<file path="src/rtl/prbs_stream_gen.sv">
// PRBS-31 (x^31+x^28+1) AXI-Stream pattern source with burst/continuous runs, seed load and error injection.
// Latency: enable rising in IDLE -> first word valid one clk edge later; then one word per clk when ready is high.
// Backpressure: TDATA/TVALID held stable while TREADY is low; TVALID never retracted except by reset.
//
// Ports:
//   clk, aresetn        : clock and synchronous active-low reset
//   M_AXIS_TDATA/TVALID : PRBS word output, M_AXIS_TREADY downstream ready
//   enable              : level, start or keep generating
//   load_seed, seed     : load LFSR in IDLE (seed 0 maps to all ones)
//   burst_len           : words per run, 0 = continuous; latched at run start
//   inject_err          : invert TDATA[0] of the next word loaded into the output register
//   word_count          : handshakes since the last run start
//   busy, done          : state == RUN, state == DONE
module prbs_stream_gen #(
  parameter int TDATA_WIDTH = 32
) (
  input  logic                   clk,
  input  logic                   aresetn,
  output logic [TDATA_WIDTH-1:0] M_AXIS_TDATA,
  output logic                   M_AXIS_TVALID,
  input  logic                   M_AXIS_TREADY,
  input  logic                   enable,
  input  logic                   load_seed,
  input  logic [30:0]            seed,
  input  logic [31:0]            burst_len,
  input  logic                   inject_err,
  output logic [31:0]            word_count,
  output logic                   busy,
  output logic                   done
);

  localparam logic [30:0] LFSR_ONES = '1;

  typedef enum logic [1:0] {
    IDLE = 2'd0,
    RUN  = 2'd1,
    DONE = 2'd2
  } state_t;

  state_t                 state;
  state_t                 state_nxt;
  logic [30:0]            lfsr;
  logic [30:0]            lfsr_src;
  logic [30:0]            lfsr_adv;
  logic [30:0]            walk_s;
  logic [30:0]            seed_eff;
  logic [TDATA_WIDTH-1:0] word_nxt;
  logic [TDATA_WIDTH-1:0] inj_mask;
  logic [31:0]            burst_q;
  logic                   inj_pend;
  logic                   hs;
  logic                   last_word;
  logic                   seed_ok;
  logic                   run_start;
  logic                   load_word;

  // An all-zero LFSR never leaves zero, so a zero seed is replaced by all ones.
  assign seed_eff  = (seed == 31'd0) ? LFSR_ONES : seed;
  assign seed_ok   = (state == IDLE) && load_seed;
  assign run_start = (state == IDLE) && enable;
  // A seed loaded in the same cycle as the run start must feed the first word.
  assign lfsr_src  = seed_ok ? seed_eff : lfsr;
  assign hs        = M_AXIS_TVALID && M_AXIS_TREADY;
  assign last_word = (burst_q != 32'd0) && ((word_count + 32'd1) == burst_q);

  // Unrolled word generation: TDATA_WIDTH LFSR steps per clock, first bit to the MSB.
  always_comb begin
    walk_s   = lfsr_src;
    word_nxt = '0;
    for (int i = 0; i < TDATA_WIDTH; i++) begin
      word_nxt[TDATA_WIDTH-1-i] = walk_s[30] ^ walk_s[27];
      walk_s = {walk_s[29:0], walk_s[30] ^ walk_s[27]};
    end
    lfsr_adv = walk_s;
  end

  // A pulse arriving on the load cycle itself applies to the word being loaded.
  always_comb begin
    inj_mask    = '0;
    inj_mask[0] = inj_pend | inject_err;
  end

  // Next-state and word-load decision.
  always_comb begin
    state_nxt = state;
    load_word = 1'b0;
    case (state)
      IDLE: begin
        if (enable) begin
          state_nxt = RUN;
          load_word = 1'b1;
        end
      end
      RUN: begin
        if (hs) begin
          if (last_word) begin
            state_nxt = DONE;
          end else if (!enable) begin
            state_nxt = IDLE;
          end else begin
            load_word = 1'b1;
          end
        end
      end
      DONE: begin
        if (!enable) begin
          state_nxt = IDLE;
        end
      end
      default: state_nxt = IDLE;
    endcase
  end

  always_ff @(posedge clk) begin
    if (!aresetn) begin
      state <= IDLE;
    end else begin
      state <= state_nxt;
    end
  end

  always_ff @(posedge clk) begin
    if (!aresetn) begin
      M_AXIS_TDATA  <= '0;
      M_AXIS_TVALID <= 1'b0;
      lfsr          <= LFSR_ONES;
      inj_pend      <= 1'b0;
      word_count    <= 32'd0;
      burst_q       <= 32'd0;
    end else begin
      if (load_word) begin
        // The LFSR advances on the clean word; injection only touches the output copy.
        M_AXIS_TDATA  <= word_nxt ^ inj_mask;
        M_AXIS_TVALID <= 1'b1;
        lfsr          <= lfsr_adv;
        inj_pend      <= 1'b0;
      end else begin
        if (seed_ok) begin
          lfsr <= seed_eff;
        end
        if (inject_err) begin
          inj_pend <= 1'b1;
        end
        // Handshake without a follow-on word: run is ending (burst end or enable low).
        if (state == RUN && hs) begin
          M_AXIS_TVALID <= 1'b0;
        end
      end

      if (run_start) begin
        word_count <= 32'd0;
        burst_q    <= burst_len;
      end else if (state == RUN && hs) begin
        word_count <= word_count + 32'd1;
      end
    end
  end

  assign busy = (state == RUN);
  assign done = (state == DONE);

endmodule

</file>
<file path="config.mk">
export PLATFORM = asap7
export DESIGN_NAME = prbs_stream_gen
export DESIGN_NICKNAME = d
export VERILOG_FILES = /design/src/rtl/prbs_stream_gen.sv
export SDC_FILE = /design/constraint.sdc
export NUM_CORES = 1
export LEC_CHECK = 0
export BUFFER_PORTS_ARGS = -buffer_cell BUFx2_ASAP7_75t_R
export CAP_MARGIN = 20
export CORE_MARGIN = 1
export CORE_UTILIZATION = 30
export CORNER = TC
export CTS_BUF_LIST = BUFx16f_ASAP7_75t_R
export CTS_CLUSTER_DIAMETER = 50
export DETAILED_ROUTE_END_ITERATION = 7
export HOLD_SLACK_MARGIN = 6.0
export PLACE_DENSITY = 0.51
export SYNTH_ARGS = -nofsm -noshare
export SYNTH_HDL_FRONTEND = slang
export SYNTH_SLANG_ARGS = --single-unit
</file>
<file path="constraint.sdc">
# times in ps, capacitances in fF
create_clock -name clk -period 585 [get_ports clk]
set_input_delay 29.25 -clock clk [delete_from_list [all_inputs] [get_ports clk]]
set_output_delay 29.25 -clock clk [all_outputs]
set_load 2 [all_outputs]
</file>
Yosys cells after proc, flatten, opt, wreduce, memory -nomap -nowiden:

Cells that the tools add are included.
Widths: inputs -> output; s select.

* flip-flop bits (word level): 131
* bits of input ports: 69
* logic and storage cells: 74

* add/sub/neg operators: 1
* eq/ne operators: 5
* muxes and demuxes: 14
* bitwise operators: 35
* reduce and logical (&&, ||, !) cells: 12

Operator list (number)
* $mux 31: 3
* $add 32x1->32 const B: 1
* $eq 32x32->1: 1
* $reduce_bool 32->1: 1
* $xor 1x1->1: 32
* $xor 32x1->32: 1
* $logic_not 31->1: 1
* $mux 2: 4
* $pmux 2 s3: 1
* $logic_and 1x1->1: 5
* $mux 1: 5
* $reduce_or 2->1: 2
* $eq 2x1->1 const B: 1
* $eq 2x2->1 const B: 1
* $logic_not 2->1: 1
* $ne 2x1->1 const B: 1
* $ne 2x2->1 const B: 1
* $pmux 1 s2: 1
* $reduce_and 2->1: 1
* $reduce_bool 2->1: 1
* $not 1->1: 1
* $or 1x1->1: 1

Depth between registers and ports, before layout:

Gate-level depths: netlist of the first run.

* word-level depth: 7
* depth in mapped cells: 15
* depth with buffers taken out: 9

Worst setup path after synthesis of the first run:

OpenSTA, ideal clock, no wires.

* kind: reg-to-reg
* start: reg word_count[1]
* end: reg M_AXIS_TDATA[12]
* setup time: 20.4 ps
* data arrival time: 486.1 ps
* data required time: 564.6 ps
* setup slack: 78.5 ps
* cell stages (with the launch flop): 15
* path buffers: 5
* period minus slack after synthesis: 506.5 ps
* cells stage by stage: DFFHQNx1 -> OR4x1 -> BUFx6f -> OR3x2 -> BUFx6f -> OR3x2 -> XOR2x2 -> OR4x1 -> OR5x1 -> OA31x2 -> BUFx6f -> AO21x1 -> BUFx6f -> BUFx12f -> AOI211x1

* word-level cells in the longest chain between the ends: 6

RTL lines
* start: declaration: RTL line 27 `output logic [31:0] word_count,`
* start signal: assignment: RTL line 154 `word_count <= word_count + 32'd1;`
* $add 32x1->32: RTL line 64 `assign last_word = (burst_q != 32'd0) && ((word_count + 32'd1) == burst_q);`
* $eq 32x32->1: RTL line 64
* $logic_and 1x1->1: RTL line 64
* $mux 1: RTL line 96 `if (last_word) begin`
* $mux 1: RTL line 95 `if (hs) begin`
* $pmux 1 s2: RTL line 87 `case (state)`
* end signal: assignment: RTL line 133 `M_AXIS_TDATA <= word_nxt ^ inj_mask;`
* end: declaration: RTL line 19 `output logic [TDATA_WIDTH-1:0] M_AXIS_TDATA,`

Every way passes these cells.
A chain may end at the register's enable or synchronous reset.

Worst setup path after layout of the first run:

* start: reg word_count[7]
* end: reg lfsr[25]

* word-level cells in the longest chain between the ends: 7

RTL lines
* $add 32x1->32: RTL line 64
* $eq 32x32->1: RTL line 64
* $logic_and 1x1->1: RTL line 64
* $mux 1: RTL line 96
* $mux 1: RTL line 95
* $pmux 1 s2: RTL line 87
* $mux 31: RTL line 131 `if (load_word) begin`
* end signal: assignment: RTL line 135 `lfsr <= lfsr_adv;`
* end: declaration: RTL line 42 `logic [30:0] lfsr;`

Every way passes these cells.

==> load_flow_metrics.sql, run 1 <==
INSERT INTO impl_metrics (metric_group, metric, value, unit) VALUES
('sta', 'setup-violations-final', '0', ''),
('synthesis', 'synth_warnings', '1', ''),
('clocking', 'cts_num_sinks', '131', ''),
('outcome', 'outcome', 'completed', ''),
('clocking', 'post_cts_setup_buffers', '0', ''),
('flow_run', 'timing.max_cap.violations', '0', ''),
('critical_path', 'r2r_cells', '10', ''),
('floorplan', 'num_io_pins', '136', ''),
('routing', 'drcViolationCount', '0', ''),
('synthesis', 'synthArstFlopShare', '0', ''),
('worst_hold_path', 'hold-path-endpoint', 'burst_q[23]', ''),
('synthesis', 'synth-main-ff-cell', 'DFFHQNx1', ''),
('synthesis', 'synthesis.area', '127', 'sq um'),
('placed_design', 'placedInstanceArea', '138', 'sq um'),
('cells_and_area', 'mostFrequentLayoutCell', 'BUFx2', ''),
('critical_path', 'cp_slowest_stage_delay', '70', 'ps'),
('clocking', 'numCtsBuffers', '17', ''),
('sta', 'grt_setup_unrepaired', 'no', ''),
('critical_path', 'rr_startpoint', 'word_count[7]', ''),
('clocking', 'tritoncts_clock_tree', 'built', ''),
('routing', 'route.final.wire_length', '3.27', 'mm'),
('floorplan', 'start_util', '0.302', ''),
('sta', 'finalHoldViolations', '0', ''),
('worst_hold_path', 'type_of_the_tightest_min_delay_check', 'in2reg', ''),
('sta', 'setup_tns', '0', 'ps'),
('floorplan', 'chipWidth', '22.6', 'um'),
('sta', 'timing.final.crit_share', '0.926', ''),
('worst_hold_path', 'hp-start', 'burst_len[23]', ''),
('floorplan', 'die_h', '22.6', 'um'),
('routing', 'overall_via_count_from_detail_route', '9113', ''),
('synthesis', 'register_area_share_after_synthesis', '0.300', ''),
('cells_and_area', 'fraction_of_layout_instances_using_a_drive_strength_above_1', '0.530', ''),
('synthesis', 'synth_seq_cells', '131', ''),
('critical_path', 'crit_path_arrival_time', '586', 'ps'),
('critical_path', 'cell_by_cell_trace_of_the_critical_path', 'OR4x1 -> OR3x2 -> OR4x1 -> XOR2x2 -> AND5x1 -> AND5x1 -> AO31x2 -> OA21x2 -> BUFx6f -> OA31x2', ''),
('clocking', 'clkLatencyLatePin', '62', 'ps'),
('global_routing', 'first_global_vias', '8339', ''),
('clocking', 'cts.reportedPaths.clkPinSlew', '13', 'ps'),
('cells_and_area', 'design_area', '147', 'sq um'),
('synthesis', 'synth.distinct_cells', '35', ''),
('power_and_ir_drop', 'power_density', '6030', 'nW/um^2'),
('synthesis', 'netlist_instances', '943', ''),
('critical_path', 'timing.critical_path.depth', '10', ''),
('routing', 'drt-vias-per-instance', '7.38', ''),
('synthesis', 'syn_avg_cell_area', '0.135', 'sq um'),
('floorplan', 'placeable_core_area', '422', 'sq um'),
('global_routing', 'global_route_overflow', '0', ''),
('placed_design', 'portBuffers', '135', ''),
('critical_path', 'crit-reg2reg-capture', 'lfsr[25]', ''),
('critical_path', 'crit_path_max_fanout', '35', ''),
('placed_design', 'gp_congestion', '0.554', ''),
('sta', 'timing.max_slew.rel_slack', '0.228', ''),
('floorplan', 'fp-row-count', '76', ''),
('routing', 'drt_pre_antenna_iters', '4', ''),
('power_and_ir_drop', 'ir_worst_vdd', '2.90', 'mV'),
('critical_path', 'timing.critical_path.buf_inv', '1', ''),
('critical_path', 'worst-endpoint-required', '630', 'ps'),
('sta', 'timing.final.crit_period', '542', 'ps'),
('critical_path', 'setup.worst_path.class', 'reg2reg', ''),
('clocking', 'cts_root_buf', 'BUFx16f', ''),
('sta', 'maxClockFrequency', '1850', 'MHz'),
('global_routing', 'grt_first_pass_wirelength', '4.83', 'mm'),
('critical_path', 'path_delay_family', 'simple AND/OR/NAND/NOR gates', ''),
('sta', 'skew', '6.60', 'ps'),
('cells_and_area', 'insertedDiodeCount', '0', ''),
('cells_and_area', 'finalNetCount', '1139', ''),
('cells_and_area', 'syn2layout_area_growth', '15.1', '%'),
('critical_path', 'cp_slowest_cell', 'DFFHQNx1', ''),
('power_and_ir_drop', 'leakagePower', '127', 'nW'),
('critical_path', 'reg2reg_setup_slack', '43', 'ps'),
('critical_path', 'timing.critical_path.from_type', 'flip-flop', '');
registers in the layout, indices dropped and copies added (netlist names):
register       flops
M_AXIS_TDATA      32
burst_q           32
word_count        32
lfsr              31
state              2
M_AXIS_TVALID      1
inj_pend           1
per-layer routing:
metal / up-vias / global-route usage / routed length, um
M7: - / 0 / 0
M6: 0 / 0 / 0
M4: 78 / 0.0223 / 204
M3: 398 / 0.155 / 1620
M5: 0 / 0.0162 / 82
M1: 3556 / - / -
M2: 5081 / 0.180 / 1360
metrics by stage:
step / cells / worst slack, ps / power (W) / util
2_1_floorplan: 943 / 78.5 / 0.000495 / -
3_3_place_gp: 1177 / 51.6 / 0.000531 / 0.326
3_5_place_dp: 1177 / 50.3 / 0.000532 / 0.326
4_1_cts: 1235 / 48.8 / 0.000890 / 0.347
5_1_grt: 1235 / 32.6 / 0.000908 / 0.347
6_report: 1235 / 43.3 / 0.000883 / 0.347
worst reg2reg max path, delay by kind of cell (launching register included):
| family | cells | stage delay [ps] |
|---|---|---|
| AOI/OAI and AO/OA | 3 | 128 |
| xor gates and xnor gates | 1 | 38 |
| buffers and inverters | 1 | 33 |
| DFF | 1 | 70 |
| and+or+nand+nor | 5 | 258 |
logic make-up after synthesis:
family / after synthesis / share of synthesized area
AO/OA/AOI/OAI: 266 / 0.302
XOR/XNOR: 87 / 0.110
flip-flops: 131 / 0.300
AND/OR/NAND/NOR: 269 / 0.200
buffers and inverters: 190 / 0.0882
cell usage after synthesis (14+ instances only):
master / instances / area [sq um]
DFFHQNx1: 131 / 38.2
INVx1: 111 / 4.86
OA211x2: 79 / 9.21
BUFx2: 69 / 5.03
NAND2x1: 68 / 5.95
XNOR2x2: 60 / 9.62
OR2x2: 48 / 4.20
AO211x2: 42 / 9.80
OA21x2: 38 / 3.88
OA22x2: 31 / 4.52
OR3x1: 31 / 2.71
OR4x1: 26 / 2.65
XOR2x2: 26 / 4.17
AOI211x1: 24 / 4.20
AND2x2: 20 / 1.75
AO21x1: 19 / 1.66
AND3x1: 17 / 1.49
NOR2x1: 16 / 1.40
OAI21x1: 14 / 1.63
repair_timing:
action,CTS,global route
resized for setup,0,0
hold buffers,26,0
endpoints found under the hold margin,26,0
worst max path at each step:
stage | end | start
2_1_floorplan | M_AXIS_TDATA[12] | word_count[1]
3_3_place_gp | lfsr[27] | word_count[7]
3_5_place_dp | lfsr[26] | word_count[7]
4_1_cts | lfsr[26] | word_count[7]
5_1_grt | lfsr[26] | word_count[7]
6_report | lfsr[25] | word_count[7]
power by group:
group	internal (W)	switching [W]	total [W]
registers	0.000301	0.0000137	0.000314
logic	0.000112	0.0000987	0.000211
clock network	0.000227	0.000130	0.000357
total	0.000640	0.000243	0.000883
area by class of cell:
cell class              instances  area (sq um)
fillers                      2074           276
multi-input cells             622          77.9
flip-flops and latches        131          38.2
repair buffers                187          14.2
clock buffers                  19          6.09
inverters                     111          4.87
well taps                     152          4.43
clock inverters                13         0.787
Note: power is estimated with default switching activity, not from simulation.
==> run 2: changes to the inputs <==
--- a/config.mk
+++ b/config.mk
@@ -15,6 +15,7 @@
 export DETAILED_ROUTE_END_ITERATION = 7
 export HOLD_SLACK_MARGIN = 6.0
 export PLACE_DENSITY = 0.51
+export SETUP_SLACK_MARGIN = 50.0
 export SYNTH_ARGS = -nofsm -noshare
 export SYNTH_HDL_FRONTEND = slang
 export SYNTH_SLANG_ARGS = --single-unit
==> run 2 against run 1 <==
Effect of this change: count of clock-buffer cells in the layout did not move; sequential cell count did not move; combinational power barely moved; non-clock buffer count rose by 7; critical endpoint is now lfsr[3]; largest cell class unchanged.
==> load_flow_metrics.sql, run 2 (synthesized netlist as in run 1, its figures left out) <==
INSERT INTO impl_metrics (metric_group, metric, value, unit) VALUES
('power_and_ir_drop', 'power_density', '5990', 'nW/um^2'),
('routing', 'route.final.wire_length', '3.29', 'mm'),
('clocking', 'cts_root_buf', 'BUFx16f', ''),
('sta', 'finalHoldViolations', '0', ''),
('routing', 'routed-wl-m3', '1.64', 'mm'),
('routing', 'drt_pre_antenna_iters', '3', ''),
('critical_path', 'rr_startpoint', 'word_count[2]', ''),
('clocking', 'cts_num_sinks', '131', ''),
('cells_and_area', 'fraction_of_layout_instances_using_a_drive_strength_above_1', '0.535', ''),
('clocking', 'htree_num_levels', '4', ''),
('critical_path', 'cp_slowest_cell', 'DFFHQNx1', ''),
('power_and_ir_drop', 'p_int', '0.000640', 'W'),
('sta', 'timing.final.crit_period', '520', 'ps'),
('global_routing', 'global_route_overflow', '0', ''),
('global_routing', 'gr-max-usage-layer', 'M2', ''),
('sta', 'timing.max_slew.rel_slack', '0.233', ''),
('global_routing', 'first_global_vias', '8354', ''),
('critical_path', 'worst_setup_path_endpoint', 'lfsr[3]', ''),
('global_routing', 'grt_first_pass_wirelength', '4.83', 'mm'),
('worst_hold_path', 'type_of_the_tightest_min_delay_check', 'in2reg', ''),
('sta', 'setup-violations-final', '0', ''),
('power_and_ir_drop', 'power.sequential.fraction', '0.356', ''),
('sta', 'maxClockFrequency', '1920', 'MHz'),
('critical_path', 'worst-endpoint-required', '631', 'ps'),
('routing', 'wirelength_m2', '1.37', 'mm'),
('power_and_ir_drop', 'power.switching_fraction', '0.275', ''),
('power_and_ir_drop', 'ir_worst_vdd', '2.90', 'mV'),
('floorplan', 'num_io_pins', '136', ''),
('clocking', 'clockBufferDepth', '2', ''),
('power_and_ir_drop', 'power.combinational.fraction', '0.240', ''),
('floorplan', 'start_util', '0.302', ''),
('floorplan', 'placeable_core_area', '422', 'sq um'),
('routing', 'detailroute.wirelength.m4', '202', 'um'),
('outcome', 'outcome', 'completed', ''),
('sta', 'skew', '6.08', 'ps'),
('critical_path', 'cp-end-kind', 'flip-flop', ''),
('floorplan', 'chipWidth', '22.6', 'um'),
('critical_path', 'reg2reg_setup_slack', '65', 'ps'),
('cells_and_area', 'reg_top3', 'M_AXIS_TDATA (32), burst_q (32), word_count (32)', ''),
('global_routing', 'grtUsagem3', '0.156', ''),
('sta', 'grt_setup_unrepaired', 'no', ''),
('power_and_ir_drop', 'leakagePower', '129', 'nW'),
('critical_path', 'cp_slowest_stage_delay', '63', 'ps'),
('sta', 'least_margin_pin_slew', '245', 'ps'),
('critical_path', 'r2r_cells', '12', ''),
('critical_path', 'crit_path_max_fanout', '29', ''),
('global_routing', 'groute.usage.overall', '0.0770', ''),
('cells_and_area', 'insertedDiodeCount', '0', ''),
('global_routing', 'globalRoutem4Util', '0.0223', ''),
('routing', 'detail_route.iter0.violations', '171', ''),
('cells_and_area', 'layout.cells.most_common_list', '161 x BUFx2, 131 x DFFHQNx1, 114 x INVx1', ''),
('critical_path', 'cell_by_cell_trace_of_the_critical_path', 'OR4x1 -> BUFx6f -> OR3x2 -> BUFx3 -> OR4x1 -> AO21x1 -> XOR2x2 -> OR5x1 -> OA31x2 -> AO21x1 -> BUFx3 -> AO211x2', ''),
('cells_and_area', 'multiInputGateArea', '78.1', 'sq um'),
('placed_design', 'gp_congestion', '0.554', ''),
('floorplan', 'fp-row-count', '76', ''),
('critical_path', 'timing.critical_path.from_type', 'flip-flop', ''),
('routing', 'drcViolationCount', '0', ''),
('flow_run', 'timing.max_cap.violations', '0', ''),
('sta', 'timing.final.crit_share', '0.890', ''),
('routing', 'detail_routed_net_length_per_standard_cell', '2.65', 'um'),
('global_routing', 'grt_max_degree', '72', ''),
('routing', 'drt-vias-per-instance', '7.40', ''),
('placed_design', 'hpwl', '2.38', 'mm'),
('critical_path', 'crit-reg2reg-capture', 'lfsr[3]', ''),
('sta', 'final_max_slew_viol_count', '0', ''),
('clocking', 'tritoncts_clock_tree', 'built', ''),
('routing', 'overall_via_count_from_detail_route', '9200', ''),
('cells_and_area', 'filler_cell_count', '2075', ''),
('clocking', 'clkLatencyLatePin', '61', 'ps'),
('cells_and_area', 'fin_util', '0.350', ''),
('clocking', 'cts.reportedPaths.clkPinSlew', '12', 'ps'),
('sta', 'setup_tns', '0', 'ps'),
('critical_path', 'critPathLaunch', 'word_count[2]', ''),
('routing', 'ant_nets', '0', ''),
('critical_path', 'crit_path_arrival_time', '566', 'ps'),
('critical_path', 'setup.worst_path.class', 'reg2reg', ''),
('placed_design', 'portBuffers', '135', ''),
('cells_and_area', 'mostFrequentLayoutCell', 'BUFx2', ''),
('cells_and_area', 'regArea', '38.2', 'sq um'),
('clocking', 'numCtsBuffers', '17', ''),
('global_routing', 'grt_util_m2', '0.180', ''),
('cells_and_area', 'syn2layout_area_growth', '15.9', '%'),
('floorplan', 'dieArea', '511', 'sq um'),
('power_and_ir_drop', 'switching_power', '0.000243', 'W'),
('floorplan', 'die_h', '22.6', 'um'),
('power_and_ir_drop', 'clockPowerShare', '0.404', ''),
('cells_and_area', 'finalNetCount', '1147', '');
-- run 2: cell types whose count changed in the layout (fill, tap and decap cells not counted), sizes merged --
cell,change
BUF,+7
OR3,+1
-- run 2: what timing repair did --
action / CTS / global route
resized for setup: 0 / 5
gates cloned: 0 / 1
endpoints found under the setup margin: 8 / 30
pin swaps: 2 / 3
setup buffers: 1 / 6
hold buffers: 26 / 0
hold endpoints to repair: 26 / 0
-- run 2: through the flow --
step	power, W	cell area (sq um)	hold WS [ps]	setup WS (ps)	instances
finish	0.000883	148	17.2	64.6	1243
global route	0.000908	148	14.7	52.8	1243
CTS	0.000890	147	12.4	60.8	1236
detailed placement	0.000532	138	65.1	50.3	1177
global placement	0.000531	138	64.9	51.6	1177
floorplan	0.000495	127	48.7	78.5	943
-- run 2: power groups by stage --
stage          sequential [W]  clock [W]  combinational (W)
3_3_place_gp         0.000321          0           0.000210
6_report             0.000315   0.000357           0.000212
2_1_floorplan        0.000318          0           0.000177
4_1_cts              0.000315   0.000361           0.000214
5_1_grt              0.000316   0.000370           0.000223
3_5_place_dp         0.000321          0           0.000210
-- run 2: critical path: cells and delay by family (launching register included) --
kind / cells / cell delay (ps)
AOI/OAI and AO/OA: 4 / 134
and+or+nand+nor: 4 / 159
DFF: 1 / 63
buffers and inverters: 3 / 101
xor gates and xnor gates: 1 / 39
-- run 2: final cells by class --
type                    count  area share
clock inverters            13     0.00533
multi-input cells         623       0.529
well taps                 152      0.0300
flip-flops and latches    131       0.259
inverters                 111      0.0330
repair buffers            194       0.102
clock buffers              19      0.0413
-- run 2: worst min-delay path by stage --
stage / start / endpoint / cells after the start / slack (ps)
floorplan: burst_len[0] / burst_q[0] / 1 / 49
global placement: burst_len[19] / burst_q[19] / 2 / 65
detailed placement: burst_len[21] / burst_q[21] / 2 / 65
CTS: burst_len[25] / burst_q[25] / 3 / 12
global route: burst_len[23] / burst_q[23] / 3 / 15
finish: burst_len[23] / burst_q[23] / 3 / 17
-- run 2: metal layers --
layer  up-vias  part of all wire
M7           -                 0
M4          75             0.061
M2        5142              0.42
M5           0             0.024
M6           0                 0
M3         410              0.50
M1        3573                 -
